The PDK used here is ASAP7 with modified .lib files: the timing, capacitance and power values were changed, while the .lef, .gds and wire RC files are unchanged. All results below are for the modified .lib, and differ from what the original PDK gives.

File: config.mk
export PLATFORM = asap7
export DESIGN_NAME = write_back_stage_flat
export DESIGN_NICKNAME = d
export VERILOG_FILES = /design/src/rtl/write_back_stage_if.sv /design/src/rtl/write_back_stage.sv /design/src/flat_wrapper.sv
export SDC_FILE = /design/constraint.sdc
export NUM_CORES = 1
export LEC_CHECK = 0
export BC_NLDM_LIB_FILES = /design/modified/asap7sc7p5t_AO_RVT_FF_nldm_211120.lib /design/modified/asap7sc7p5t_INVBUF_RVT_FF_nldm_220122.lib /design/modified/asap7sc7p5t_OA_RVT_FF_nldm_211120.lib /design/modified/asap7sc7p5t_SIMPLE_RVT_FF_nldm_211120.lib /design/modified/asap7sc7p5t_SEQ_RVT_FF_nldm_220123.lib
export BUFFER_PORTS_ARGS = -buffer_cell BUFx2_ASAP7_75t_R
export CORE_UTILIZATION = 45
export CORNER = BC
export CTS_CLUSTER_DIAMETER = 40
export CTS_CLUSTER_SIZE = 20
export DETAILED_ROUTE_END_ITERATION = 16
export MAX_ROUTING_LAYER = M5
export PLACE_DENSITY = 0.72
export SKIP_LAST_GASP = 1
export SLEW_MARGIN = 0
export SYNTH_ARGS = -nofsm -noshare
export SYNTH_HDL_FRONTEND = slang
export SYNTH_SLANG_ARGS = --single-unit
File: constraint.sdc
# times in ps, capacitances in fF
create_clock -name clk -period 230 [get_ports clk]
set_input_delay 23 -clock clk [delete_from_list [all_inputs] [get_ports clk]]
set_output_delay 23 -clock clk [all_outputs]
set_load 10 [all_outputs]
File: src/rtl/write_back_stage_if.sv
// Execute-to-write-back handshake plus the load read bus.
//   ex_*  : one execute result per ex_valid & ex_ready transfer
//   bus_* : single outstanding read; bus_req/bus_addr held until bus_ack
// slave  : the write-back stage
// master : the surrounding execute unit and memory bus
interface write_back_stage_if;
  logic        ex_valid;
  logic        ex_ready;
  logic [3:0]  ex_y1_channel;
  logic [31:0] ex_y1_data;
  logic [1:0]  ex_y2_channel;
  logic [31:0] ex_y2_data;
  logic        ex_mem_rd;
  logic        bus_req;
  logic [31:0] bus_addr;
  logic        bus_ack;
  logic [31:0] bus_rdata;

  modport master (
    output ex_valid, ex_y1_channel, ex_y1_data, ex_y2_channel, ex_y2_data, ex_mem_rd,
    input  ex_ready,
    input  bus_req, bus_addr,
    output bus_ack, bus_rdata
  );

  modport slave (
    input  ex_valid, ex_y1_channel, ex_y1_data, ex_y2_channel, ex_y2_data, ex_mem_rd,
    output ex_ready,
    output bus_req, bus_addr,
    input  bus_ack, bus_rdata
  );
endinterface

File: src/rtl/write_back_stage.sv
// Write-back stage between execute and the register file.
// Accepts one execute result per handshake, performs the bus read for loads
// (aborted after ACK_TIMEOUT wait cycles), and pulses the per-register write
// strobes for exactly one cycle; the register file commits on that edge and
// the bypass network forwards the same back_* values in that cycle.
// Ports:
//   clk, rst        clock, synchronous active-high reset
//   wb_if           execute handshake and load read bus (slave side)
//   back_<reg>      registered write-back data, holds when its strobe is low
//   back_<reg>_c    one-cycle write enable for back_<reg>
//   pc_load         one-cycle PC redirect strobe, pc_target holds the target
//   bus_err         one-cycle pulse when a load times out
//   busy            stage is not IDLE
module write_back_stage #(
  parameter int unsigned ACK_TIMEOUT = 255
) (
  input  logic              clk,
  input  logic              rst,
  write_back_stage_if.slave wb_if,
  output logic [31:0]       back_r1,
  output logic [31:0]       back_r2,
  output logic [31:0]       back_r3,
  output logic [31:0]       back_r4,
  output logic [31:0]       back_r5,
  output logic [31:0]       back_r6,
  output logic [31:0]       back_cs,
  output logic [31:0]       back_ds,
  output logic [31:0]       back_flag,
  output logic [31:0]       back_tpc,
  output logic [31:0]       back_ipc,
  output logic [31:0]       back_sp,
  output logic [31:0]       back_tlb,
  output logic              back_r1_c,
  output logic              back_r2_c,
  output logic              back_r3_c,
  output logic              back_r4_c,
  output logic              back_r5_c,
  output logic              back_r6_c,
  output logic              back_cs_c,
  output logic              back_ds_c,
  output logic              back_flag_c,
  output logic              back_tpc_c,
  output logic              back_ipc_c,
  output logic              back_sp_c,
  output logic              back_tlb_c,
  output logic              pc_load,
  output logic [31:0]       pc_target,
  output logic              bus_err,
  output logic              busy
);

  typedef enum logic [1:0] {
    IDLE     = 2'd0,
    WAIT_ACK = 2'd1,
    COMMIT   = 2'd2
  } state_t;

  // Slot numbering of the write-back register file (output order r1..tlb).
  localparam logic [3:0]  SLOT_FLAG   = 4'd8;
  localparam logic [3:0]  SLOT_SP     = 4'd11;
  localparam logic [3:0]  SLOT_TLB    = 4'd12;
  localparam logic [3:0]  CH_PC       = 4'd14;
  localparam logic [15:0] TIMEOUT_CNT = 16'(ACK_TIMEOUT);

  // {hit, slot} for a y1 channel; channels 1..11 map straight onto slots
  // 0..10, while tlb and sp are swapped relative to the output order.
  function automatic logic [4:0] y1_slot(input logic [3:0] ch);
    logic [4:0] s;
    s = '0;
    case (ch)
      4'd0, 4'd14, 4'd15: s = '0;
      4'd12:              s = {1'b1, SLOT_TLB};
      4'd13:              s = {1'b1, SLOT_SP};
      default:            s = {1'b1, ch - 4'd1};
    endcase
    return s;
  endfunction

  function automatic logic [4:0] y2_slot(input logic [1:0] ch);
    logic [4:0] s;
    s = '0;
    case (ch)
      2'd1:    s = {1'b1, SLOT_FLAG};
      2'd2:    s = {1'b1, SLOT_SP};
      default: s = '0;
    endcase
    return s;
  endfunction

  state_t            state_q, state_d;
  logic [15:0]       cnt_q, cnt_d;
  logic              bus_req_q, bus_req_d;
  logic [31:0]       bus_addr_q, bus_addr_d;
  logic [12:0][31:0] back_q, back_d;
  logic [12:0]       back_c_q, back_c_d;
  logic              pc_load_q, pc_load_d;
  logic [31:0]       pc_target_q, pc_target_d;
  logic              bus_err_q, bus_err_d;

  logic [3:0]        y1_chan_p1;
  logic [1:0]        y2_chan_p1;
  logic [31:0]       y2_data_p1;

  logic              ex_ready_w;
  logic              accept;
  logic              commit;
  logic [3:0]        cm_y1_chan;
  logic [31:0]       cm_y1_data;
  logic [1:0]        cm_y2_chan;
  logic [31:0]       cm_y2_data;
  logic [4:0]        y1_hit, y2_hit;

  assign ex_ready_w = (state_q == IDLE) && !rst;
  assign accept     = wb_if.ex_valid && ex_ready_w;

  always_comb begin
    state_d     = state_q;
    cnt_d       = cnt_q;
    bus_req_d   = bus_req_q;
    bus_addr_d  = bus_addr_q;
    back_d      = back_q;
    back_c_d    = '0;
    pc_load_d   = 1'b0;
    pc_target_d = pc_target_q;
    bus_err_d   = 1'b0;
    commit      = 1'b0;
    cm_y1_chan  = wb_if.ex_y1_channel;
    cm_y1_data  = wb_if.ex_y1_data;
    cm_y2_chan  = wb_if.ex_y2_channel;
    cm_y2_data  = wb_if.ex_y2_data;

    case (state_q)
      IDLE: begin
        if (accept) begin
          if (wb_if.ex_mem_rd) begin
            state_d    = WAIT_ACK;
            bus_req_d  = 1'b1;
            bus_addr_d = wb_if.ex_y1_data;
            cnt_d      = 16'd1;
          end else begin
            commit = 1'b1;
          end
        end
      end
      WAIT_ACK: begin
        // Ack wins over a timeout falling on the same cycle.
        if (wb_if.bus_ack) begin
          state_d    = COMMIT;
          bus_req_d  = 1'b0;
          cnt_d      = '0;
          commit     = 1'b1;
          cm_y1_chan = y1_chan_p1;
          cm_y1_data = wb_if.bus_rdata;
          cm_y2_chan = y2_chan_p1;
          cm_y2_data = y2_data_p1;
        end else if (cnt_q == TIMEOUT_CNT) begin
          state_d   = IDLE;
          bus_req_d = 1'b0;
          cnt_d     = '0;
          bus_err_d = 1'b1;
        end else begin
          cnt_d = cnt_q + 16'd1;
        end
      end
      // Strobes for the load are on the outputs this cycle; hold off new
      // work for one cycle so the load result is the only commit.
      COMMIT: state_d = IDLE;
      default: state_d = IDLE;
    endcase

    // y2 is applied after y1 so it wins when both name the same register.
    y1_hit = y1_slot(cm_y1_chan);
    y2_hit = y2_slot(cm_y2_chan);
    if (commit) begin
      if (y1_hit[4]) begin
        back_d[y1_hit[3:0]]   = cm_y1_data;
        back_c_d[y1_hit[3:0]] = 1'b1;
      end
      if (cm_y1_chan == CH_PC) begin
        pc_load_d   = 1'b1;
        pc_target_d = cm_y1_data;
      end
      if (y2_hit[4]) begin
        back_d[y2_hit[3:0]]   = cm_y2_data;
        back_c_d[y2_hit[3:0]] = 1'b1;
      end
    end
  end

  // ---- stage register: control, strobes and write-back data ----
  always_ff @(posedge clk) begin
    if (rst) begin
      state_q     <= IDLE;
      cnt_q       <= '0;
      bus_req_q   <= 1'b0;
      bus_addr_q  <= '0;
      back_q      <= '0;
      back_c_q    <= '0;
      pc_load_q   <= 1'b0;
      pc_target_q <= '0;
      bus_err_q   <= 1'b0;
    end else begin
      state_q     <= state_d;
      cnt_q       <= cnt_d;
      bus_req_q   <= bus_req_d;
      bus_addr_q  <= bus_addr_d;
      back_q      <= back_d;
      back_c_q    <= back_c_d;
      pc_load_q   <= pc_load_d;
      pc_target_q <= pc_target_d;
      bus_err_q   <= bus_err_d;
    end
  end

  // ---- load context held across the bus wait (data only, no reset) ----
  always_ff @(posedge clk) begin
    if (accept && wb_if.ex_mem_rd) begin
      y1_chan_p1 <= wb_if.ex_y1_channel;
      y2_chan_p1 <= wb_if.ex_y2_channel;
      y2_data_p1 <= wb_if.ex_y2_data;
    end
  end

  assign wb_if.ex_ready = ex_ready_w;
  assign wb_if.bus_req  = bus_req_q;
  assign wb_if.bus_addr = bus_addr_q;

  assign back_r1   = back_q[0];
  assign back_r2   = back_q[1];
  assign back_r3   = back_q[2];
  assign back_r4   = back_q[3];
  assign back_r5   = back_q[4];
  assign back_r6   = back_q[5];
  assign back_cs   = back_q[6];
  assign back_ds   = back_q[7];
  assign back_flag = back_q[8];
  assign back_tpc  = back_q[9];
  assign back_ipc  = back_q[10];
  assign back_sp   = back_q[11];
  assign back_tlb  = back_q[12];

  assign back_r1_c   = back_c_q[0];
  assign back_r2_c   = back_c_q[1];
  assign back_r3_c   = back_c_q[2];
  assign back_r4_c   = back_c_q[3];
  assign back_r5_c   = back_c_q[4];
  assign back_r6_c   = back_c_q[5];
  assign back_cs_c   = back_c_q[6];
  assign back_ds_c   = back_c_q[7];
  assign back_flag_c = back_c_q[8];
  assign back_tpc_c  = back_c_q[9];
  assign back_ipc_c  = back_c_q[10];
  assign back_sp_c   = back_c_q[11];
  assign back_tlb_c  = back_c_q[12];

  assign pc_load   = pc_load_q;
  assign pc_target = pc_target_q;
  assign bus_err   = bus_err_q;
  assign busy      = (state_q != IDLE);

endmodule

File: src/flat_wrapper.sv
// flat-port wrapper written by rule: the top's interface ports become plain ports
module write_back_stage_flat 
#(
  parameter int unsigned ACK_TIMEOUT = 255
)
  (clk, rst, back_r1, back_r2, back_r3, back_r4, back_r5, back_r6, back_cs, back_ds, back_flag, back_tpc, back_ipc, back_sp, back_tlb, back_r1_c, back_r2_c, back_r3_c, back_r4_c, back_r5_c, back_r6_c, back_cs_c, back_ds_c, back_flag_c, back_tpc_c, back_ipc_c, back_sp_c, back_tlb_c, pc_load, pc_target, bus_err, busy, wb_if_ex_valid, wb_if_ex_y1_channel, wb_if_ex_y1_data, wb_if_ex_y2_channel, wb_if_ex_y2_data, wb_if_ex_mem_rd, wb_if_ex_ready, wb_if_bus_req, wb_if_bus_addr, wb_if_bus_ack, wb_if_bus_rdata);
  write_back_stage_if wb_if_i ();
  input  logic clk;
  input  logic rst;
  output logic [31:0] back_r1;
  output logic [31:0] back_r2;
  output logic [31:0] back_r3;
  output logic [31:0] back_r4;
  output logic [31:0] back_r5;
  output logic [31:0] back_r6;
  output logic [31:0] back_cs;
  output logic [31:0] back_ds;
  output logic [31:0] back_flag;
  output logic [31:0] back_tpc;
  output logic [31:0] back_ipc;
  output logic [31:0] back_sp;
  output logic [31:0] back_tlb;
  output logic back_r1_c;
  output logic back_r2_c;
  output logic back_r3_c;
  output logic back_r4_c;
  output logic back_r5_c;
  output logic back_r6_c;
  output logic back_cs_c;
  output logic back_ds_c;
  output logic back_flag_c;
  output logic back_tpc_c;
  output logic back_ipc_c;
  output logic back_sp_c;
  output logic back_tlb_c;
  output logic pc_load;
  output logic [31:0] pc_target;
  output logic bus_err;
  output logic busy;
  input wire logic [$bits(wb_if_i.ex_valid)-1:0] wb_if_ex_valid;
  input wire logic [$bits(wb_if_i.ex_y1_channel)-1:0] wb_if_ex_y1_channel;
  input wire logic [$bits(wb_if_i.ex_y1_data)-1:0] wb_if_ex_y1_data;
  input wire logic [$bits(wb_if_i.ex_y2_channel)-1:0] wb_if_ex_y2_channel;
  input wire logic [$bits(wb_if_i.ex_y2_data)-1:0] wb_if_ex_y2_data;
  input wire logic [$bits(wb_if_i.ex_mem_rd)-1:0] wb_if_ex_mem_rd;
  output wire logic [$bits(wb_if_i.ex_ready)-1:0] wb_if_ex_ready;
  output wire logic [$bits(wb_if_i.bus_req)-1:0] wb_if_bus_req;
  output wire logic [$bits(wb_if_i.bus_addr)-1:0] wb_if_bus_addr;
  input wire logic [$bits(wb_if_i.bus_ack)-1:0] wb_if_bus_ack;
  input wire logic [$bits(wb_if_i.bus_rdata)-1:0] wb_if_bus_rdata;
  assign wb_if_i.ex_valid = wb_if_ex_valid;
  assign wb_if_i.ex_y1_channel = wb_if_ex_y1_channel;
  assign wb_if_i.ex_y1_data = wb_if_ex_y1_data;
  assign wb_if_i.ex_y2_channel = wb_if_ex_y2_channel;
  assign wb_if_i.ex_y2_data = wb_if_ex_y2_data;
  assign wb_if_i.ex_mem_rd = wb_if_ex_mem_rd;
  assign wb_if_ex_ready = wb_if_i.ex_ready;
  assign wb_if_bus_req = wb_if_i.bus_req;
  assign wb_if_bus_addr = wb_if_i.bus_addr;
  assign wb_if_i.bus_ack = wb_if_bus_ack;
  assign wb_if_i.bus_rdata = wb_if_bus_rdata;
  write_back_stage #(.ACK_TIMEOUT(ACK_TIMEOUT)) u_core (.clk(clk), .rst(rst), .wb_if(wb_if_i), .back_r1(back_r1), .back_r2(back_r2), .back_r3(back_r3), .back_r4(back_r4), .back_r5(back_r5), .back_r6(back_r6), .back_cs(back_cs), .back_ds(back_ds), .back_flag(back_flag), .back_tpc(back_tpc), .back_ipc(back_ipc), .back_sp(back_sp), .back_tlb(back_tlb), .back_r1_c(back_r1_c), .back_r2_c(back_r2_c), .back_r3_c(back_r3_c), .back_r4_c(back_r4_c), .back_r5_c(back_r5_c), .back_r6_c(back_r6_c), .back_cs_c(back_cs_c), .back_ds_c(back_ds_c), .back_flag_c(back_flag_c), .back_tpc_c(back_tpc_c), .back_ipc_c(back_ipc_c), .back_sp_c(back_sp_c), .back_tlb_c(back_tlb_c), .pc_load(pc_load), .pc_target(pc_target), .bus_err(bus_err), .busy(busy));
endmodule
File: asap7_excerpts/config.mk
# From asap7/config.mk (excerpt)
# A value set with ?= is a default, which the design's own settings replace.
export DONT_USE_CELLS          = *x1p*_ASAP7* *xp*_ASAP7*
export DONT_USE_CELLS          += SDF* ICG*
export IO_PLACER_H             ?= M4
export IO_PLACER_V             ?= M5
export PLACE_DENSITY ?= 0.60
export MIN_ROUTING_LAYER       ?= M2
export MIN_CLK_ROUTING_LAYER   ?= M4
export MAX_ROUTING_LAYER       ?= M7
File: asap7_excerpts/tech.lef
# From asap7/lef/asap7_tech_1x_201209.lef (excerpt)
LAYER M2
  TYPE ROUTING ;
  DIRECTION HORIZONTAL ;
  WIDTH 0.018 ;
  PITCH 0.045 0.036 ;
END M2
LAYER M3
  TYPE ROUTING ;
  DIRECTION VERTICAL ;
  PITCH 0.036 ;
  WIDTH 0.018 ;
END M3
LAYER M4
  TYPE ROUTING ;
  DIRECTION HORIZONTAL ;
  PITCH 0.048 ;
  WIDTH 0.024 ;
END M4
LAYER M5
  TYPE ROUTING ;
  DIRECTION VERTICAL ;
  PITCH 0.048 ;
  WIDTH 0.024 ;
END M5
LAYER M6
  TYPE ROUTING ;
  DIRECTION HORIZONTAL ;
  PITCH 0.064 ;
  WIDTH 0.032 ;
END M6
LAYER M7
  TYPE ROUTING ;
  DIRECTION VERTICAL ;
  PITCH 0.064 ;
  WIDTH 0.032 ;
  TYPE ROUTING ;
  DIRECTION VERTICAL ;
END M7
# From asap7/lef/asap7sc7p5t_28_R_1x_220121a.lef (excerpt)
SITE asap7sc7p5t
  CLASS CORE ;
  SIZE 0.054 BY 0.270 ;
END asap7sc7p5t
File: asap7_excerpts/setRC.tcl
# From asap7/setRC.tcl (excerpt)
# kohm/um and fF/um, for estimates until the routed wires are extracted.
set_layer_rc -layer M2 -resistance 4.62311E-02 -capacitance 1.84542E-01
set_layer_rc -layer M3 -resistance 3.63251E-02 -capacitance 1.53955E-01
set_layer_rc -layer M4 -resistance 2.03083E-02 -capacitance 1.89434E-01
set_layer_rc -layer M5 -resistance 1.93005E-02 -capacitance 1.71593E-01
set_layer_rc -layer M6 -resistance 1.18619E-02 -capacitance 1.76146E-01
set_layer_rc -layer M7 -resistance 1.25311E-02 -capacitance 1.47030E-01
set_wire_rc -signal -resistance 3.23151E-02 -capacitance 1.73323E-01
set_wire_rc -clock -resistance 5.13971E-02 -capacitance 1.44549E-01
File: asap7_excerpts/modified/cells.lib
/* modified .lib: these are not the original PDK's values */
/* Excerpt of the modified library that the flow read. Cells: for some kinds of gate, the type with
   the most instances after synthesis (run 1). Some cells of the worst setup path after synthesis
   (run 1) are included. Delay tables are given for some arcs of that path, cut to the rows and
   columns near its slews and loads. Where several tables fit an arc's edges, the slowest sets its
   delay; tables that set no delay on this path are left out. The other tables are samples, cut to
   their first index points. Units and nominal conditions, the same in each file, are given once.
   Other cells, attributes and tables are omitted. */
/* /design/modified/asap7sc7p5t_AO_RVT_FF_nldm_211120.lib (modified) */
library (asap7sc7p5t_AO_RVT_FF_nldm_211120) {
  delay_model : table_lookup;
  capacitive_load_unit (1,ff);
  leakage_power_unit : "1pW";
  time_unit : "1ps";
  voltage_unit : "1V";
  input_threshold_pct_fall : 50;
  input_threshold_pct_rise : 50;
  nom_voltage : 0.77;
  output_threshold_pct_fall : 50;
  output_threshold_pct_rise : 50;
  slew_lower_threshold_pct_fall : 10;
  slew_lower_threshold_pct_rise : 10;
  slew_upper_threshold_pct_fall : 90;
  slew_upper_threshold_pct_rise : 90;
  lu_table_template (delay_template_7x7_x1) {
    variable_1 : input_net_transition;
    variable_2 : total_output_net_capacitance;
  }
  cell (AO21x1_ASAP7_75t_R) {
    area : 0.08748;
    leakage_power () {
      value : 91.8569;
    }
    pin (Y) {
      direction : output;
      function : "(A1 * A2) + (B)";
    }
    pin (A1) {
      direction : input;
      capacitance : 0.700609;
    }
    pin (A2) {
      direction : input;
      capacitance : 0.716615;
    }
    pin (B) {
      direction : input;
      capacitance : 0.716943;
    }
  }
  cell (AOI221x1_ASAP7_75t_R) {
    area : 0.20412;
    pin (Y) {
      direction : output;
      function : "(!A1 * !B1 * !C) + (!A1 * !B2 * !C) + (!A2 * !B1 * !C) + (!A2 * !B2 * !C)";
      timing () {
        related_pin : "B1";
        timing_sense : negative_unate;
        timing_type : combinational;
        when : "(A1 * !A2 * B2 * !C)";
        cell_rise (delay_template_7x7_x1) {
          index_1 ("10, 20, 40");
          index_2 ("2.88, 5.76, 11.52, 23.04");
          values ( \
            "21.3221, 33.5514, 57.8898, 106.483", \
            "23.9484, 36.2263, 60.5435, 109.255", \
            "28.5786, 41.6008, 66.0274, 114.621" \
          );
        }
      }
    }
    pin (A1) {
      direction : input;
      capacitance : 1.1025;
    }
    pin (A2) {
      direction : input;
      capacitance : 1.05057;
    }
    pin (B1) {
      direction : input;
      capacitance : 1.10521;
    }
    pin (B2) {
      direction : input;
      capacitance : 1.05903;
    }
    pin (C) {
      direction : input;
      capacitance : 1.07728;
    }
  }
}
/* /design/modified/asap7sc7p5t_INVBUF_RVT_FF_nldm_220122.lib (modified) */
library (asap7sc7p5t_INVBUF_RVT_FF_nldm_211120) {
  lu_table_template (delay_template_7x7_x1) {
    variable_1 : input_net_transition;
    variable_2 : total_output_net_capacitance;
  }
  power_lut_template (power_template_7x7_x1) {
    variable_1 : input_transition_time;
    variable_2 : total_output_net_capacitance;
  }
  cell (BUFx2_ASAP7_75t_R) {
    area : 0.0729;
    leakage_power () {
      value : 108.723;
    }
    pin (Y) {
      direction : output;
      function : "A";
    }
    pin (A) {
      direction : input;
      capacitance : 0.715532;
    }
  }
  cell (BUFx5_ASAP7_75t_R) {
    area : 0.11664;
    pin (Y) {
      direction : output;
      function : "A";
      timing () {
        related_pin : "A";
        timing_sense : positive_unate;
        timing_type : combinational;
        cell_rise (delay_template_7x7_x1) {
          index_1 ("10, 20, 40");
          index_2 ("11.52, 23.04");
          values ( \
            "18.1354, 23.3958", \
            "20.5986, 25.8346", \
            "24.4578, 29.7535" \
          );
        }
      }
    }
    pin (A) {
      direction : input;
      capacitance : 0.860064;
    }
  }
  cell (INVx1_ASAP7_75t_R) {
    area : 0.04374;
    leakage_power () {
      value : 56.426;
    }
    pin (Y) {
      direction : output;
      function : "!A";
      internal_power () {
        related_pin : "A";
        rise_power (power_template_7x7_x1) {
          index_1 ("5, 10");
          index_2 ("0.72, 1.44");
          values ( \
            "0.088985, 0.0916463", \
            "0.0856773, 0.087279" \
          );
        }
      }
    }
    pin (A) {
      direction : input;
      capacitance : 0.64953;
    }
  }
  cell (INVx3_ASAP7_75t_R) {
    area : 0.0729;
    pin (Y) {
      direction : output;
      function : "!A";
      timing () {
        related_pin : "A";
        timing_sense : negative_unate;
        timing_type : combinational;
        cell_fall (delay_template_7x7_x1) {
          index_1 ("20, 40, 80");
          index_2 ("1.44, 2.88, 5.76");
          values ( \
            "7.27043, 9.88444, 13.8833", \
            "9.02088, 12.4519, 17.8354", \
            "10.9941, 15.5713, 22.7798" \
          );
        }
      }
    }
    pin (A) {
      direction : input;
      capacitance : 1.86148;
    }
  }
}
/* /design/modified/asap7sc7p5t_OA_RVT_FF_nldm_211120.lib (modified) */
library (asap7sc7p5t_OA_RVT_FF_nldm_211120) {
  lu_table_template (delay_template_7x7_x1) {
    variable_1 : input_net_transition;
    variable_2 : total_output_net_capacitance;
  }
  power_lut_template (power_template_7x7_x1) {
    variable_1 : input_transition_time;
    variable_2 : total_output_net_capacitance;
  }
  cell (OA211x2_ASAP7_75t_R) {
    area : 0.11664;
    leakage_power () {
      value : 128.548;
    }
    pin (Y) {
      direction : output;
      function : "(A1 * B * C) + (A2 * B * C)";
      timing () {
        related_pin : "B";
        timing_sense : positive_unate;
        timing_type : combinational;
        when : "(A1 * A2 * C)";
        cell_fall (delay_template_7x7_x1) {
          index_1 ("10, 20, 40");
          index_2 ("1.44, 2.88, 5.76");
          values ( \
            "26.883, 29.7298, 34.2676", \
            "29.9794, 32.8303, 37.3698", \
            "36.8699, 39.6888, 44.2229" \
          );
        }
      }
      internal_power () {
        related_pin : "C";
        when : "(!A1 * A2 * B)";
        rise_power (power_template_7x7_x1) {
          index_1 ("5, 10");
          index_2 ("1.44, 2.88");
          values ( \
            "0.246708, 0.253158", \
            "0.244421, 0.250652" \
          );
        }
      }
    }
    pin (A1) {
      direction : input;
      capacitance : 0.562813;
    }
    pin (A2) {
      direction : input;
      capacitance : 0.593236;
    }
    pin (B) {
      direction : input;
      capacitance : 0.454498;
    }
    pin (C) {
      direction : input;
      capacitance : 0.465151;
    }
  }
}
/* /design/modified/asap7sc7p5t_SIMPLE_RVT_FF_nldm_211120.lib (modified) */
library (asap7sc7p5t_SIMPLE_RVT_FF_nldm_250407) {
  lu_table_template (delay_template_7x7) {
    variable_1 : input_net_transition;
    variable_2 : total_output_net_capacitance;
  }
  cell (AND2x2_ASAP7_75t_R) {
    area : 0.08748;
    cell_leakage_power : 76.7672;
    leakage_power () {
      value : 76.7672;
    }
    pin (Y) {
      direction : output;
      function : "(A * B)";
    }
    pin (A) {
      direction : input;
      capacitance : 0.52594;
    }
    pin (B) {
      direction : input;
      capacitance : 0.53662;
    }
  }
  cell (AND3x1_ASAP7_75t_R) {
    area : 0.08748;
    pin (Y) {
      direction : output;
      function : "(A * B * C)";
      timing () {
        related_pin : "A";
        timing_sense : positive_unate;
        timing_type : combinational;
        cell_rise (delay_template_7x7) {
          index_1 ("40, 80, 160, 320");
          index_2 ("1.44, 2.88, 5.76");
          values ( \
            "32.6227, 38.3833, 48.6698", \
            "38.7483, 44.4481, 54.7028", \
            "47.4836, 53.297, 63.5368", \
            "59.8809, 66.101, 76.6077" \
          );
        }
      }
    }
    pin (A) {
      direction : input;
      capacitance : 0.607589;
    }
    pin (B) {
      direction : input;
      capacitance : 0.569576;
    }
    pin (C) {
      direction : input;
      capacitance : 0.600238;
    }
  }
  cell (NAND2x1_ASAP7_75t_R) {
    area : 0.08748;
    cell_leakage_power : 96.3901;
    leakage_power () {
      value : 96.3901;
    }
    pin (Y) {
      direction : output;
      function : "(!A) + (!B)";
      timing () {
        related_pin : "A";
        timing_sense : negative_unate;
        timing_type : combinational;
        cell_fall (delay_template_7x7) {
          index_1 ("10, 20, 40");
          index_2 ("0.72, 1.44, 2.88");
          values ( \
            "5.93932, 7.4547, 10.1611", \
            "6.94452, 8.69254, 11.7816", \
            "8.13923, 10.3661, 14.0889" \
          );
        }
      }
    }
    pin (A) {
      direction : input;
      capacitance : 1.2732;
    }
    pin (B) {
      direction : input;
      capacitance : 1.27505;
    }
  }
  cell (NOR2x1_ASAP7_75t_R) {
    area : 0.08748;
    cell_leakage_power : 47.7078;
    leakage_power () {
      value : 47.7078;
    }
    pin (Y) {
      direction : output;
      function : "(!A * !B)";
      timing () {
        related_pin : "A";
        timing_sense : negative_unate;
        timing_type : combinational;
        cell_rise (delay_template_7x7) {
          index_1 ("5, 10");
          index_2 ("0.72, 1.44, 2.88");
          values ( \
            "7.20765, 9.21438, 13.1393", \
            "8.5023, 10.5731, 14.5176" \
          );
        }
      }
    }
    pin (A) {
      direction : input;
      capacitance : 1.12212;
    }
    pin (B) {
      direction : input;
      capacitance : 1.13732;
    }
  }
  cell (OR2x2_ASAP7_75t_R) {
    area : 0.08748;
    cell_leakage_power : 132.431;
    leakage_power () {
      value : 132.431;
    }
    pin (Y) {
      direction : output;
      function : "(A) + (B)";
    }
    pin (A) {
      direction : input;
      capacitance : 0.614307;
    }
    pin (B) {
      direction : input;
      capacitance : 0.612085;
    }
  }
  cell (OR4x2_ASAP7_75t_R) {
    area : 0.11664;
    pin (Y) {
      direction : output;
      function : "(A) + (B) + (C) + (D)";
      timing () {
        related_pin : "A";
        timing_sense : positive_unate;
        timing_type : combinational;
        cell_fall (delay_template_7x7) {
          index_1 ("10, 20, 40");
          index_2 ("1.44, 2.88, 5.76, 11.52");
          values ( \
            "33.8675, 37.702, 43.8372, 53.8901", \
            "36.9188, 40.7422, 46.8823, 56.9254", \
            "43.5019, 47.3331, 53.428, 63.4794" \
          );
        }
      }
    }
    pin (A) {
      direction : input;
      capacitance : 0.70294;
    }
    pin (B) {
      direction : input;
      capacitance : 0.656948;
    }
    pin (C) {
      direction : input;
      capacitance : 0.654501;
    }
    pin (D) {
      direction : input;
      capacitance : 0.673795;
    }
  }
  cell (XOR2x2_ASAP7_75t_R) {
    area : 0.16038;
    cell_leakage_power : 159.297;
    leakage_power () {
      value : 159.297;
    }
    pin (Y) {
      direction : output;
      function : "(A * !B) + (!A * B)";
      timing () {
        related_pin : "A";
        timing_sense : non_unate;
        timing_type : combinational;
        cell_rise (delay_template_7x7) {
          index_1 ("5, 10, 20");
          index_2 ("1.44, 2.88");
          values ( \
            "29.5733, 32.8831", \
            "31.4519, 34.7669", \
            "34.7189, 38.0368" \
          );
        }
      }
    }
    pin (A) {
      direction : input;
      capacitance : 0.965951;
    }
    pin (B) {
      direction : input;
      capacitance : 1.04929;
    }
  }
}
/* /design/modified/asap7sc7p5t_SEQ_RVT_FF_nldm_220123.lib (modified) */
library (asap7sc7p5t_SEQ_RVT_FF_nldm_220123) {
  lu_table_template (delay_template_7x7) {
    variable_1 : input_net_transition;
    variable_2 : total_output_net_capacitance;
  }
  power_lut_template (passive_power_template_7x1) {
    variable_1 : input_transition_time;
  }
  cell (DFFHQNx1_ASAP7_75t_R) {
    area : 0.2916;
    leakage_power () {
      value : 128.093;
    }
    pin (QN) {
      direction : output;
      function : "IQN";
      timing () {
        related_pin : "CLK";
        timing_sense : non_unate;
        timing_type : rising_edge;
        cell_rise (delay_template_7x7) {
          index_1 ("5, 10");
          index_2 ("2.88, 5.76");
          values ( \
            "29.3477, 35.6382", \
            "30.4098, 36.7144" \
          );
        }
      }
    }
    pin (CLK) {
      direction : input;
      capacitance : 0.495909;
      internal_power () {
        when : "(!D * !QN)";
        fall_power (passive_power_template_7x1) {
          index_1 ("5, 10, 20");
          values ( \
            "0.620447, 0.615439, 0.610982" \
          );
        }
      }
    }
    pin (D) {
      direction : input;
      capacitance : 0.590282;
    }
    ff (IQN,IQNN) {
      clocked_on : "CLK";
      next_state : "!D";
    }
  }
}
(results with the modified .lib)
# The excerpt's cells in the synthesized netlist (run 1)
[synth_cell_usage]
columns = ["lib_cell", "n", "area_um2"]
rows = [
  ["DFFHQNx1", 552, 160.963],
  ["INVx1", 551, 24.101],
  ["OA211x2", 300, 34.992],
  ["NAND2x1", 268, 23.445],
  ["BUFx2", 210, 15.309],
  ["AO21x1", 190, 16.621],
  ["AND2x2", 88, 7.698],
  ["OR2x2", 42, 3.674],
  ["AND3x1", 20, 1.750],
  ["NOR2x1", 13, 1.137],
  ["AOI221x1", 4, 0.816],
  ["XOR2x2", 3, 0.481],
  ["BUFx5", 1, 0.117],
  ["OR4x2", 1, 0.117],
  ["INVx3", 1, 0.073],
  ["other types (15)", 566, 62.665],
  ["total", 2810, 353.959],
]

# Slew, load and delay along the worst setup path after synthesis (run 1)
# OpenSTA, ideal clock, no wires.
[synth_launch]
path_kind = "register to register"
launch_clk_at_ps = 0.0
[synth_path_arcs]
columns = ["lib_cell", "arc", "edge_in_out", "in_slew_ps", "load_cap_fF", "cell_delay_ps", "out_arrival_ps"]
rows = [
  ["DFFHQNx1", "CLK -> QN", "rise -> rise", 0.0, 5.70, 34.4, 34.4],
  ["INVx3", "A -> Y", "rise -> fall", 28.7, 4.81, 14.1, 48.5],
  ["OR4x2", "A -> Y", "fall -> fall", 17.3, 4.29, 42.9, 91.4],
  ["AOI221x1", "B1 -> Y", "fall -> rise", 22.9, 7.61, 44.8, 136.3],
  ["AND3x1", "A -> Y", "rise -> rise", 80.2, 1.58, 39.3, 175.6],
  ["BUFx5", "A -> Y", "rise -> rise", 19.3, 11.82, 20.6, 196.1],
  ["BUFx6f", "A -> Y", "rise -> rise", 15.2, 12.73, 15.4, 211.5],
  ["NAND2x1", "A -> Y", "rise -> fall", 13.0, 0.45, 5.6, 217.2],
  ["OA211x2", "B -> Y", "fall -> fall", 10.8, 0.59, 25.5, 242.6],
]
[synth_capture]
arrival_ps = 242.6
required_ps = 223.2
path_slack_ps = -19.5

(results with the modified .lib)
==> impl_metrics.ini, run 1 <==
[status]
status = finished, violations left
violations = negative setup slack

[sta]
worst_pin_slew_ps = 272
setup_viol = 92
post-route-period-util_pct = 105
rsz0062_at_grt = true
fmax_ghz = 4.15
hold_viol_final = 0
fin_tns_setup_ps = -304
min_period_ps = 241
max_slew_margin_pct = 15.0
fin_ws_ps = -10.9
clock_skew_ps = 7.95
final_max_slew_viol_count = 0

[cts]
cts_sinks = 552
cts.reportedPaths.clkPinSlew_ps = 12
cts_tree = done
ctsHtreeMaxLevel = 1
cts_buffers = 31
clk_latency_ps = 69
clockRootBuffer = BUFx8
cts_max_path_buffers = 3

[placement]
portBuffers = 604
dp.cells = 3682
dp_slack_ps = -9.96
post-dp-hpwl_um = 8050
place_area_um2 = 417
gp_congestion = 0.662

[yosys]
ys_warn_count = 1
synth_cell_types = 30
yosysMostFrequentCell = DFFHQNx1
async_flop_share_pct = 0
ys_top_cells_by_count = DFFHQNx1 (552), INVx1 (551), OA211x2 (300), NAND2x1 (268), OA21x2 (214)
synth_ff_type = DFFHQNx1
yosysSeqAreaShare_pct = 45.5
ys_seq_elements = 552
yosys-top-cells-area = DFFHQNx1 (45%), OA211x2 (9.9%), INVx1 (6.8%)
yosysTopAreaCellShare_pct = 45.5
synthesis.nets = 2917
synth_area_um2 = 354
syn_area_per_cell_um2 = 0.126
netlist_instances = 2810
netlist.top_cell.by_area = DFFHQNx1

[routing]
num_vias = 29400
drt-m2-wl_um = 4120
wl_m3_um = 5010
wl_m4_um = 1600
top_layer_used = M5
ant_nets = 0
via_per_inst = 7.50
drtPass1Iterations = 4
wl_per_cell_um = 2.83
drt_wl_total_um = 11100
dr.first_iter.drc_count = 591
drc_errors = 0

[floorplanning]
dieHeight_um = 30.0
rows = 103
die_area_um2 = 903
die_w_um = 30.0
start_util_pct = 45.5
design.core.area_um2 = 778
io_pins = 605

[worst_setup_path]
path_max_fanout = 33
cp-start-kind = register
reg2reg_depth = 8
worst_r2r_startpoint = u_core.state_q[1]$_SDFFE_PP0P_
crit_start = u_core.state_q[1]$_SDFFE_PP0P_
critPathCaptureType = register
path_class = reg -> reg
critical_path_required_ps = 289
crit_arrival_ps = 300

[pwr]
power.internal_mw = 4.98
clkPwrFrac_pct = 34.4
p_switching_mw = 2.17
finalPower_mw = 7.15
power_density_mw_per_mm2 = 16000
pwr-share-seq_pct = 46.1
p_comb_share_pct = 19.5
swShare_pct = 30.3
peakVddDrop_mv = 10.2
p_leak_nw = 345

[min_path]
hp-class = in -> reg
min_path_cells = 5
min_from = wb_if_ex_y2_data[22]

[final_layout]
nets = 3767
drive_above_1_share_pct = 48.1
antenna_cells = 0
area_delta_synth_final_pct = 26.6
fin_area_um2 = 448
final_cells = 3919

[global_route]
grtUsageTotal_pct = 18.2
grt_max_degree = 177
grt_pass1_vias = 25100
grt_pass1_wl_um = 15500
grt_remaining_overflow = 0

[run]
drv_cap = 0
==> layer usage <==
metal / global-route usage [%] / vias to the layer above
M7: - / -
M1: - / 10800
M2: 33.9 / 15900
M5: 2.81 / 0
M3: 26.9 / 2290
M6: - / 0
M4: 4.94 / 384
==> critical path, cell delays in order, from the launching register on <==
cell      delay (ps)
DFFHQNx2          33
BUFx6f            17
AND3x2            33
BUFx6f            15
AND2x2            34
AO21x1            18
BUFx6f            12
OA21x2            21
OA21x2            15
==> placed cells by master (no fill, tap or decap), drive strengths merged <==
master and n:
OA211 300, XOR2 3, AND3 20, INV 555, OAI21 69, AO21 190, AO31 6, NAND2 268
OR4 14, AND5 6, DFFHQN 552, NOR2 13, OA21 214, AOI211 2, AOI22 1, NAND3 7
BUF 1065, AOI221 4, AOI21 182, AND4 40, OR5 3, OR2 42, CKINVDC 2, AND2 88
OR3 15
==> final timing paths <==
kind	endpoint	slack, ps
worst min register to register	u_core.back_r6[19]$_SDFFE_PP0P_	28
worst min-delay path	u_core.y2_data_p1[22]$_DFFE_PP_	3
worst max register to register	u_core.pc_target[23]$_SDFFE_PP0P_	-11
worst max-delay path	u_core.pc_target[23]$_SDFFE_PP0P_	-11
==> timing repair <==
item / CTS / global route
pin swaps: 0 / 46
setup buffers: 0 / 20
cloned: 0 / 15
hold buffers: 166 / 1
hold endpoints to repair: 143 / 1
resized for setup: 2 / 95
endpoints found under the setup margin: 5 / 380
==> metrics by stage <==
stage / utilization, % / hold slack [ps]
after global placement: 53.6 / 27.8
final: 57.6 / 2.53
after CTS: 56.5 / 0.0554
after global routing: 57.6 / 0.220
after detailed placement: 53.6 / 28.0
after floorplan: - / 27.2
==> final cells by class <==
class	count	area (um2)
Sequential cell	552	161
Clock inverter	3	0.919
Timing Repair Buffer	1034	89.0
Multi-Input combinational cell	1487	156
Fill cell	4047	330
Inverter	554	24.4
Tap cell	258	7.52
Clock buffer	31	9.51
==> power by group through the flow <==
stage / logic (mW) / clock network [mW] / registers (mW)
detailed placement: 1.25 / 0 / 3.39
CTS: 1.36 / 2.47 / 3.30
floorplan: 0.886 / 0 / 3.38
global placement: 1.25 / 0 / 3.39
finish: 1.39 / 2.46 / 3.30
global route: 1.44 / 2.57 / 3.30
==> cell families after synthesis <==
logic type                after synthesis  share of synthesized area, %
buffers and inverters                 771                          11.4
AOI/OAI and AO/OA                     968                          29.8
xor gates and xnor gates                3                         0.136
and+or+nand+nor                       516                          13.2
DFF                                   552                          45.5
(Power assumes the default switching activity.)
==> run 2: changes to the inputs <==
--- a/config.mk
+++ b/config.mk
@@ -5,6 +5,7 @@
 export SDC_FILE = /design/constraint.sdc
 export NUM_CORES = 1
 export LEC_CHECK = 0
+export ABC_AREA = 1
 export BC_NLDM_LIB_FILES = /design/modified/asap7sc7p5t_AO_RVT_FF_nldm_211120.lib /design/modified/asap7sc7p5t_INVBUF_RVT_FF_nldm_220122.lib /design/modified/asap7sc7p5t_OA_RVT_FF_nldm_211120.lib /design/modified/asap7sc7p5t_SIMPLE_RVT_FF_nldm_211120.lib /design/modified/asap7sc7p5t_SEQ_RVT_FF_nldm_220123.lib
 export BUFFER_PORTS_ARGS = -buffer_cell BUFx2_ASAP7_75t_R
 export CORE_UTILIZATION = 45
@@ -13,7 +14,7 @@
 export CTS_CLUSTER_SIZE = 20
 export DETAILED_ROUTE_END_ITERATION = 16
 export MAX_ROUTING_LAYER = M5
-export PLACE_DENSITY = 0.72
+export PLACE_DENSITY = 0.71
 export SKIP_LAST_GASP = 1
 export SLEW_MARGIN = 0
 export SYNTH_ARGS = -nofsm -noshare
(results with the modified .lib)
==> impl_metrics.ini, run 2 <==
[status]
status = finished, violations left
violations = negative setup slack

[routing]
dr.first_iter.drc_count = 385
wl_m4_um = 1320
wl_per_cell_um = 2.43
via_per_inst = 6.73
wl_m3_um = 5080
drt_wl_total_um = 11200
ant_nets = 0
drc_errors = 0
num_vias = 31100
drt-m2-wl_um = 4530
drtPass1Iterations = 5

[yosys]
yosysTopAreaCellShare_pct = 39.3
netlist_instances = 3442
ys_seq_elements = 552
yosysSeqAreaShare_pct = 39.3
ys_warn_count = 1
synth_cell_types = 25
yosys-top-cells-area = DFFHQNx1 (39%), OAI21x1 (16%), NOR2x1 (12%)
yosysMostFrequentCell = INVx1
synthesis.nets = 3549
async_flop_share_pct = 0
netlist.top_cell.by_area = DFFHQNx1
synth_ff_type = DFFHQNx1
syn_area_per_cell_um2 = 0.119
synth_area_um2 = 410
ys_top_cells_by_count = INVx1 (663), NOR2x1 (576), OAI21x1 (568), DFFHQNx1 (552), NAND2x1 (240)

[worst_setup_path]
worst_r2r_startpoint = u_core.state_q[1]$_SDFFE_PP0P_
cp-start-kind = register
r2r_slack_ps = -17
critical_path_required_ps = 292
crit_arrival_ps = 309
path_class = reg -> reg
critPathCaptureType = register
reg2reg_depth = 11
r2r_end = u_core.back_flag[10]$_SDFFE_PP0P_
path_max_fanout = 19

[floorplanning]
io_pins = 605
dieHeight_um = 32.2
design.core.area_um2 = 903
rows = 111
die_w_um = 32.2
die_area_mm2 = 0.00104
start_util_pct = 45.4

[pwr]
p_leak_nw = 376
peakVddDrop_mv = 8.45
finalPower_mw = 7.40
power_density_mw_per_mm2 = 14500

[final_layout]
area_delta_synth_final_pct = 24.9
layout_common_cells = BUFx2 (812), INVx1 (660), NOR2x1 (570), OAI21x1 (568), DFFHQNx1 (550)
fin_util_pct = 56.7
fin_area_um2 = 512
drive_above_1_share_pct = 34.6
layout_commonest_cell = BUFx2
fillers = 4663
regArea_um2 = 161
multi_input_area_um2 = 207
nets = 4452
antenna_cells = 0

[cts]
ctsHtreeMaxLevel = 1
cts_buffers = 31
cts_sinks = 552
cts.reportedPaths.clkPinSlew_ps = 12
cts_max_path_buffers = 3
clk_latency_ps = 68
clockRootBuffer = BUFx8
cts_tree = done

[sta]
hold_viol_final = 0
final_max_slew_viol_count = 0
rsz0062_at_grt = true
fmax_ghz = 4.05
max_slew_margin_pct = 53.4
setup_viol = 29
worst_pin_slew_ps = 149
clock_skew_ps = 8.33
fin_ws_ps = -16.8
post-route-period-util_pct = 107
min_period_ps = 247
hold_slack_ps = 5.51

[run]
drv_cap = 0

[placement]
dp_slack_ps = -14.6
gp_congestion = 0.626
portBuffers = 604
post-dp-hpwl_um = 8280
place_area_um2 = 473

[global_route]
grt_remaining_overflow = 0
grt_pass1_vias = 27700
grtUsageTotal_pct = 16.2
grt_pass1_wl_um = 16200
grt_max_degree = 62

[min_path]
hp-class = in -> reg
hold_end = u_core.wb_if.bus_addr[0]$_SDFFE_PP0P_
min_path_cells = 5
min_from = wb_if_ex_y1_data[0]
==> run 2: critical path, stage by stage, from the launching register on <==
cell      delay [ps]
DFFHQNx2          33
INVx3             10
NOR2x2            11
NAND2x2           15
BUFx10            18
OAI21x1           14
BUFx3             17
BUFx10            16
NAND3x2           30
NAND2x1            9
OAI21x1           10
NOR2x1            10
==> run 2: metrics by stage <==
step	TNS (ps)	instances
after CTS	-0.0440	4555
after floorplan	-1887	3442
final	-162	4624
after global routing	-451	4624
after global placement	-821	4310
after detailed placement	-1416	4310
==> run 2: cell families after synthesis <==
logic type	synth area share (%)
flops	39.3
simple gates	25.0
compound gates	23.9
xor+xnor	0.117
buf+inv	11.7
==> run 2: timing repair <==
action | 4_1_cts | 5_1_grt
hold endpoints to repair | 124 | 0
hold buffers | 206 | 0
setup endpoints to repair | 316 | 350
pin swaps | 4 | 65
setup buffers | 4 | 56
cloned | 1 | 14
resized for setup | 5 | 119
==> run 2: how the worst max path moves through the flow <==
| stage | to | from | slack, ps |
|---|---|---|---|
| after detailed placement | u_core.back_ipc[9]$_SDFFE_PP0P_ | u_core.state_q[0]$_SDFFE_PP0P_ | -15 |
| after CTS | u_core.back_r2[2]$_SDFFE_PP0P_ | u_core.state_q[1]$_SDFFE_PP0P_ | -0.04 |
| after global routing | u_core.back_flag[8]$_SDFFE_PP0P_ | u_core.state_q[1]$_SDFFE_PP0P_ | -16 |
| after global placement | u_core.back_ipc[9]$_SDFFE_PP0P_ | u_core.state_q[0]$_SDFFE_PP0P_ | -11 |
| final | u_core.back_flag[10]$_SDFFE_PP0P_ | u_core.state_q[1]$_SDFFE_PP0P_ | -17 |
| after floorplan | u_core.back_cs[0]$_SDFFE_PP0P_ | u_core.state_q[0]$_SDFFE_PP0P_ | -9 |
==> run 2: where the power goes <==
part	leakage [nW]	internal, mW	switching, mW
Clock	12.5	1.16	1.28
Sequential	77.1	3.23	0.0468
Combinational	287	0.553	1.13
==> run 2: layer usage <==
metal / GRT usage (%) / vias to the layer above / share of wire [%]
M4: 3.65 / 324 / 12
M1: - / 12100 / -
M5: 2.03 / 0 / 2.8
M3: 23.7 / 1991 / 45
M7: - / - / 0
M6: - / 0 / 0
M2: 31.5 / 16700 / 40
==> run 2: cell type report <==
class / instances / share of cell area (%)
Clock buffer: 31 / 1.86
Clock inverter: 3 / 0.151
Inverter: 671 / 5.80
Multi-Input combinational cell: 1973 / 40.4
Sequential cell: 552 / 31.4
Tap cell: 278 / 1.58
Timing Repair Buffer: 1116 / 18.8
==> run 3: changes to the inputs <==
--- a/config.mk
+++ b/config.mk
@@ -15,6 +15,8 @@
 export DETAILED_ROUTE_END_ITERATION = 16
 export MAX_ROUTING_LAYER = M5
 export PLACE_DENSITY = 0.71
+export SETUP_SLACK_MARGIN = 15.0
+export SKIP_CTS_REPAIR_TIMING = 1
 export SKIP_LAST_GASP = 1
 export SLEW_MARGIN = 0
 export SYNTH_ARGS = -nofsm -noshare
(results with the modified .lib)
==> impl_metrics.ini, run 3 (same netlist as run 2, synthesis figures left out) <==
[status]
status = finished, violations left
violations = negative setup slack

[cts]
clk_latency_ps = 68
ctsHtreeMaxLevel = 1
cts_buffers = 31
clockRootBuffer = BUFx8
cts_max_path_buffers = 3
cts_tree = done
cts.reportedPaths.clkPinSlew_ps = 13
cts_sinks = 552

[final_layout]
fin_util_pct = 57.7
antenna_cells = 0
nets = 4478
layout_common_cells = BUFx2 (757), INVx1 (660), OAI21x1 (568), NOR2x1 (556), DFFHQNx1 (551)
area_delta_synth_final_pct = 27.2
fin_area_um2 = 521
fillers = 4503
drive_above_1_share_pct = 34.8
layout_commonest_cell = BUFx2

[floorplanning]
dieHeight_um = 32.2
design.core.area_um2 = 903
start_util_pct = 45.4
die_area_mm2 = 0.00104
io_pins = 605
die_w_um = 32.2
rows = 111

[worst_setup_path]
r2r_slack_ps = -2
cp-start-kind = register
path_class = reg -> reg
reg2reg_depth = 12
critPathCaptureType = register
r2r_end = u_core.back_tlb[17]$_SDFFE_PP0P_
critical_path_required_ps = 284
path_max_fanout = 7
worst_r2r_startpoint = u_core.state_q[1]$_SDFFE_PP0P_
crit_arrival_ps = 286

[placement]
portBuffers = 604
place_area_um2 = 475
post-dp-hpwl_um = 8510
gp_congestion = 0.634

[sta]
setup_viol = 7
fmax_ghz = 4.31
worst_pin_slew_ps = 96.8
post-route-period-util_pct = 101
max_slew_margin_pct = 69.7
final_max_slew_viol_count = 0
hold_viol_final = 0
fin_ws_ps = -1.93
rsz0062_at_grt = true
min_period_ps = 232
clock_skew_ps = 9.82

[min_path]
min_from = wb_if_bus_rdata[30]
hp-class = in -> reg
min_path_cells = 6
hold_end = u_core.back_cs[30]$_SDFFE_PP0P_

[global_route]
grtUsageTotal_pct = 16.0
grt_pass1_wl_um = 15900
grt_max_degree = 61
grt_pass1_vias = 26800
grt_remaining_overflow = 0

[routing]
dr.first_iter.drc_count = 380
drc_errors = 0
via_per_inst = 6.80
num_vias = 31600
wl_per_cell_um = 2.48
ant_nets = 0
drtPass1Iterations = 4
drt_wl_total_um = 11500

[run]
drv_cap = 0

[pwr]
p_leak_nw = 402
power_density_mw_per_mm2 = 14200
peakVddDrop_mv = 8.88
## run 3: layout make-up
type	count	area [um2]	area share, %
multi-input cells	1973	207	39.8
flip-flops and latches	552	161	30.9
repair buffers	1142	105	20.2
inverters	671	29.6	5.68
clock buffers	31	9.51	1.82
well taps	278	8.11	1.56
clock inverters	2	0.365	0.0699
## run 3: worst max path at each step
stage	from	cells after the start	end	slack, ps
6_report	u_core.state_q[1]$_SDFFE_PP0P_	12	u_core.back_tlb[17]$_SDFFE_PP0P_	-2
4_1_cts	u_core.state_q[0]$_SDFFE_PP0P_	10	u_core.back_r3[8]$_SDFFE_PP0P_	-10
5_1_grt	u_core.state_q[1]$_SDFFE_PP0P_	12	u_core.back_tlb[17]$_SDFFE_PP0P_	-8
3_5_place_dp	u_core.state_q[1]$_SDFFE_PP0P_	10	u_core.back_tlb[6]$_SDFFE_PP0P_	-4
3_3_place_gp	u_core.state_q[1]$_SDFFE_PP0P_	11	u_core.pc_target[8]$_SDFFE_PP0P_	-0.0006
2_1_floorplan	u_core.state_q[0]$_SDFFE_PP0P_	10	u_core.back_cs[0]$_SDFFE_PP0P_	-9
## run 3: power breakdown
group          switching, mW  total, mW  leakage [nW]  internal [mW]
Combinational           1.14       1.71           313          0.572
Clock                   1.27       2.42          12.2           1.15
Sequential            0.0478       3.28          77.1           3.23
## run 3: stage by stage
stage               setup slack (ps)  std cells  hold slack (ps)  TNS, ps  power, mW
floorplan                      -8.88       3442             25.0    -2086       4.53
global placement           -0.000638       4332             25.8        0       4.89
detailed placement             -4.22       4332             26.2     -118       4.90
CTS                            -10.1       4365            -33.0     -587       7.26
global route                   -7.93       4649           0.0532     -616       7.58
finish                         -1.93       4649             2.82    -7.76       7.41
## run 3: layer usage
layer  part of all wire [%]  wire, um  vias to the layer above  global-route usage [%]
M1                        -         -                    12200                       -
M2                       39      4510                    17000                    31.1
M3                       45      5200                     2060                    22.4
M4                       13      1490                      328                    4.69
M5                      2.6       301                        0                    2.00
M6                        0         0                        0                       -
M7                        0         0                        -                       -
## run 3: worst max-delay path, stage by stage (launching register included)
cell and delay [ps]:
DFFHQNx1 32, INVx2 12, NOR2x2 14, NAND2x2 20
OAI21x1 25, INVx2 19, NOR2x2 16, NAND2x2 13
BUFx6f 14, BUFx6f 14, BUFx12f 10, OAI21x1 7
NOR2x1 10
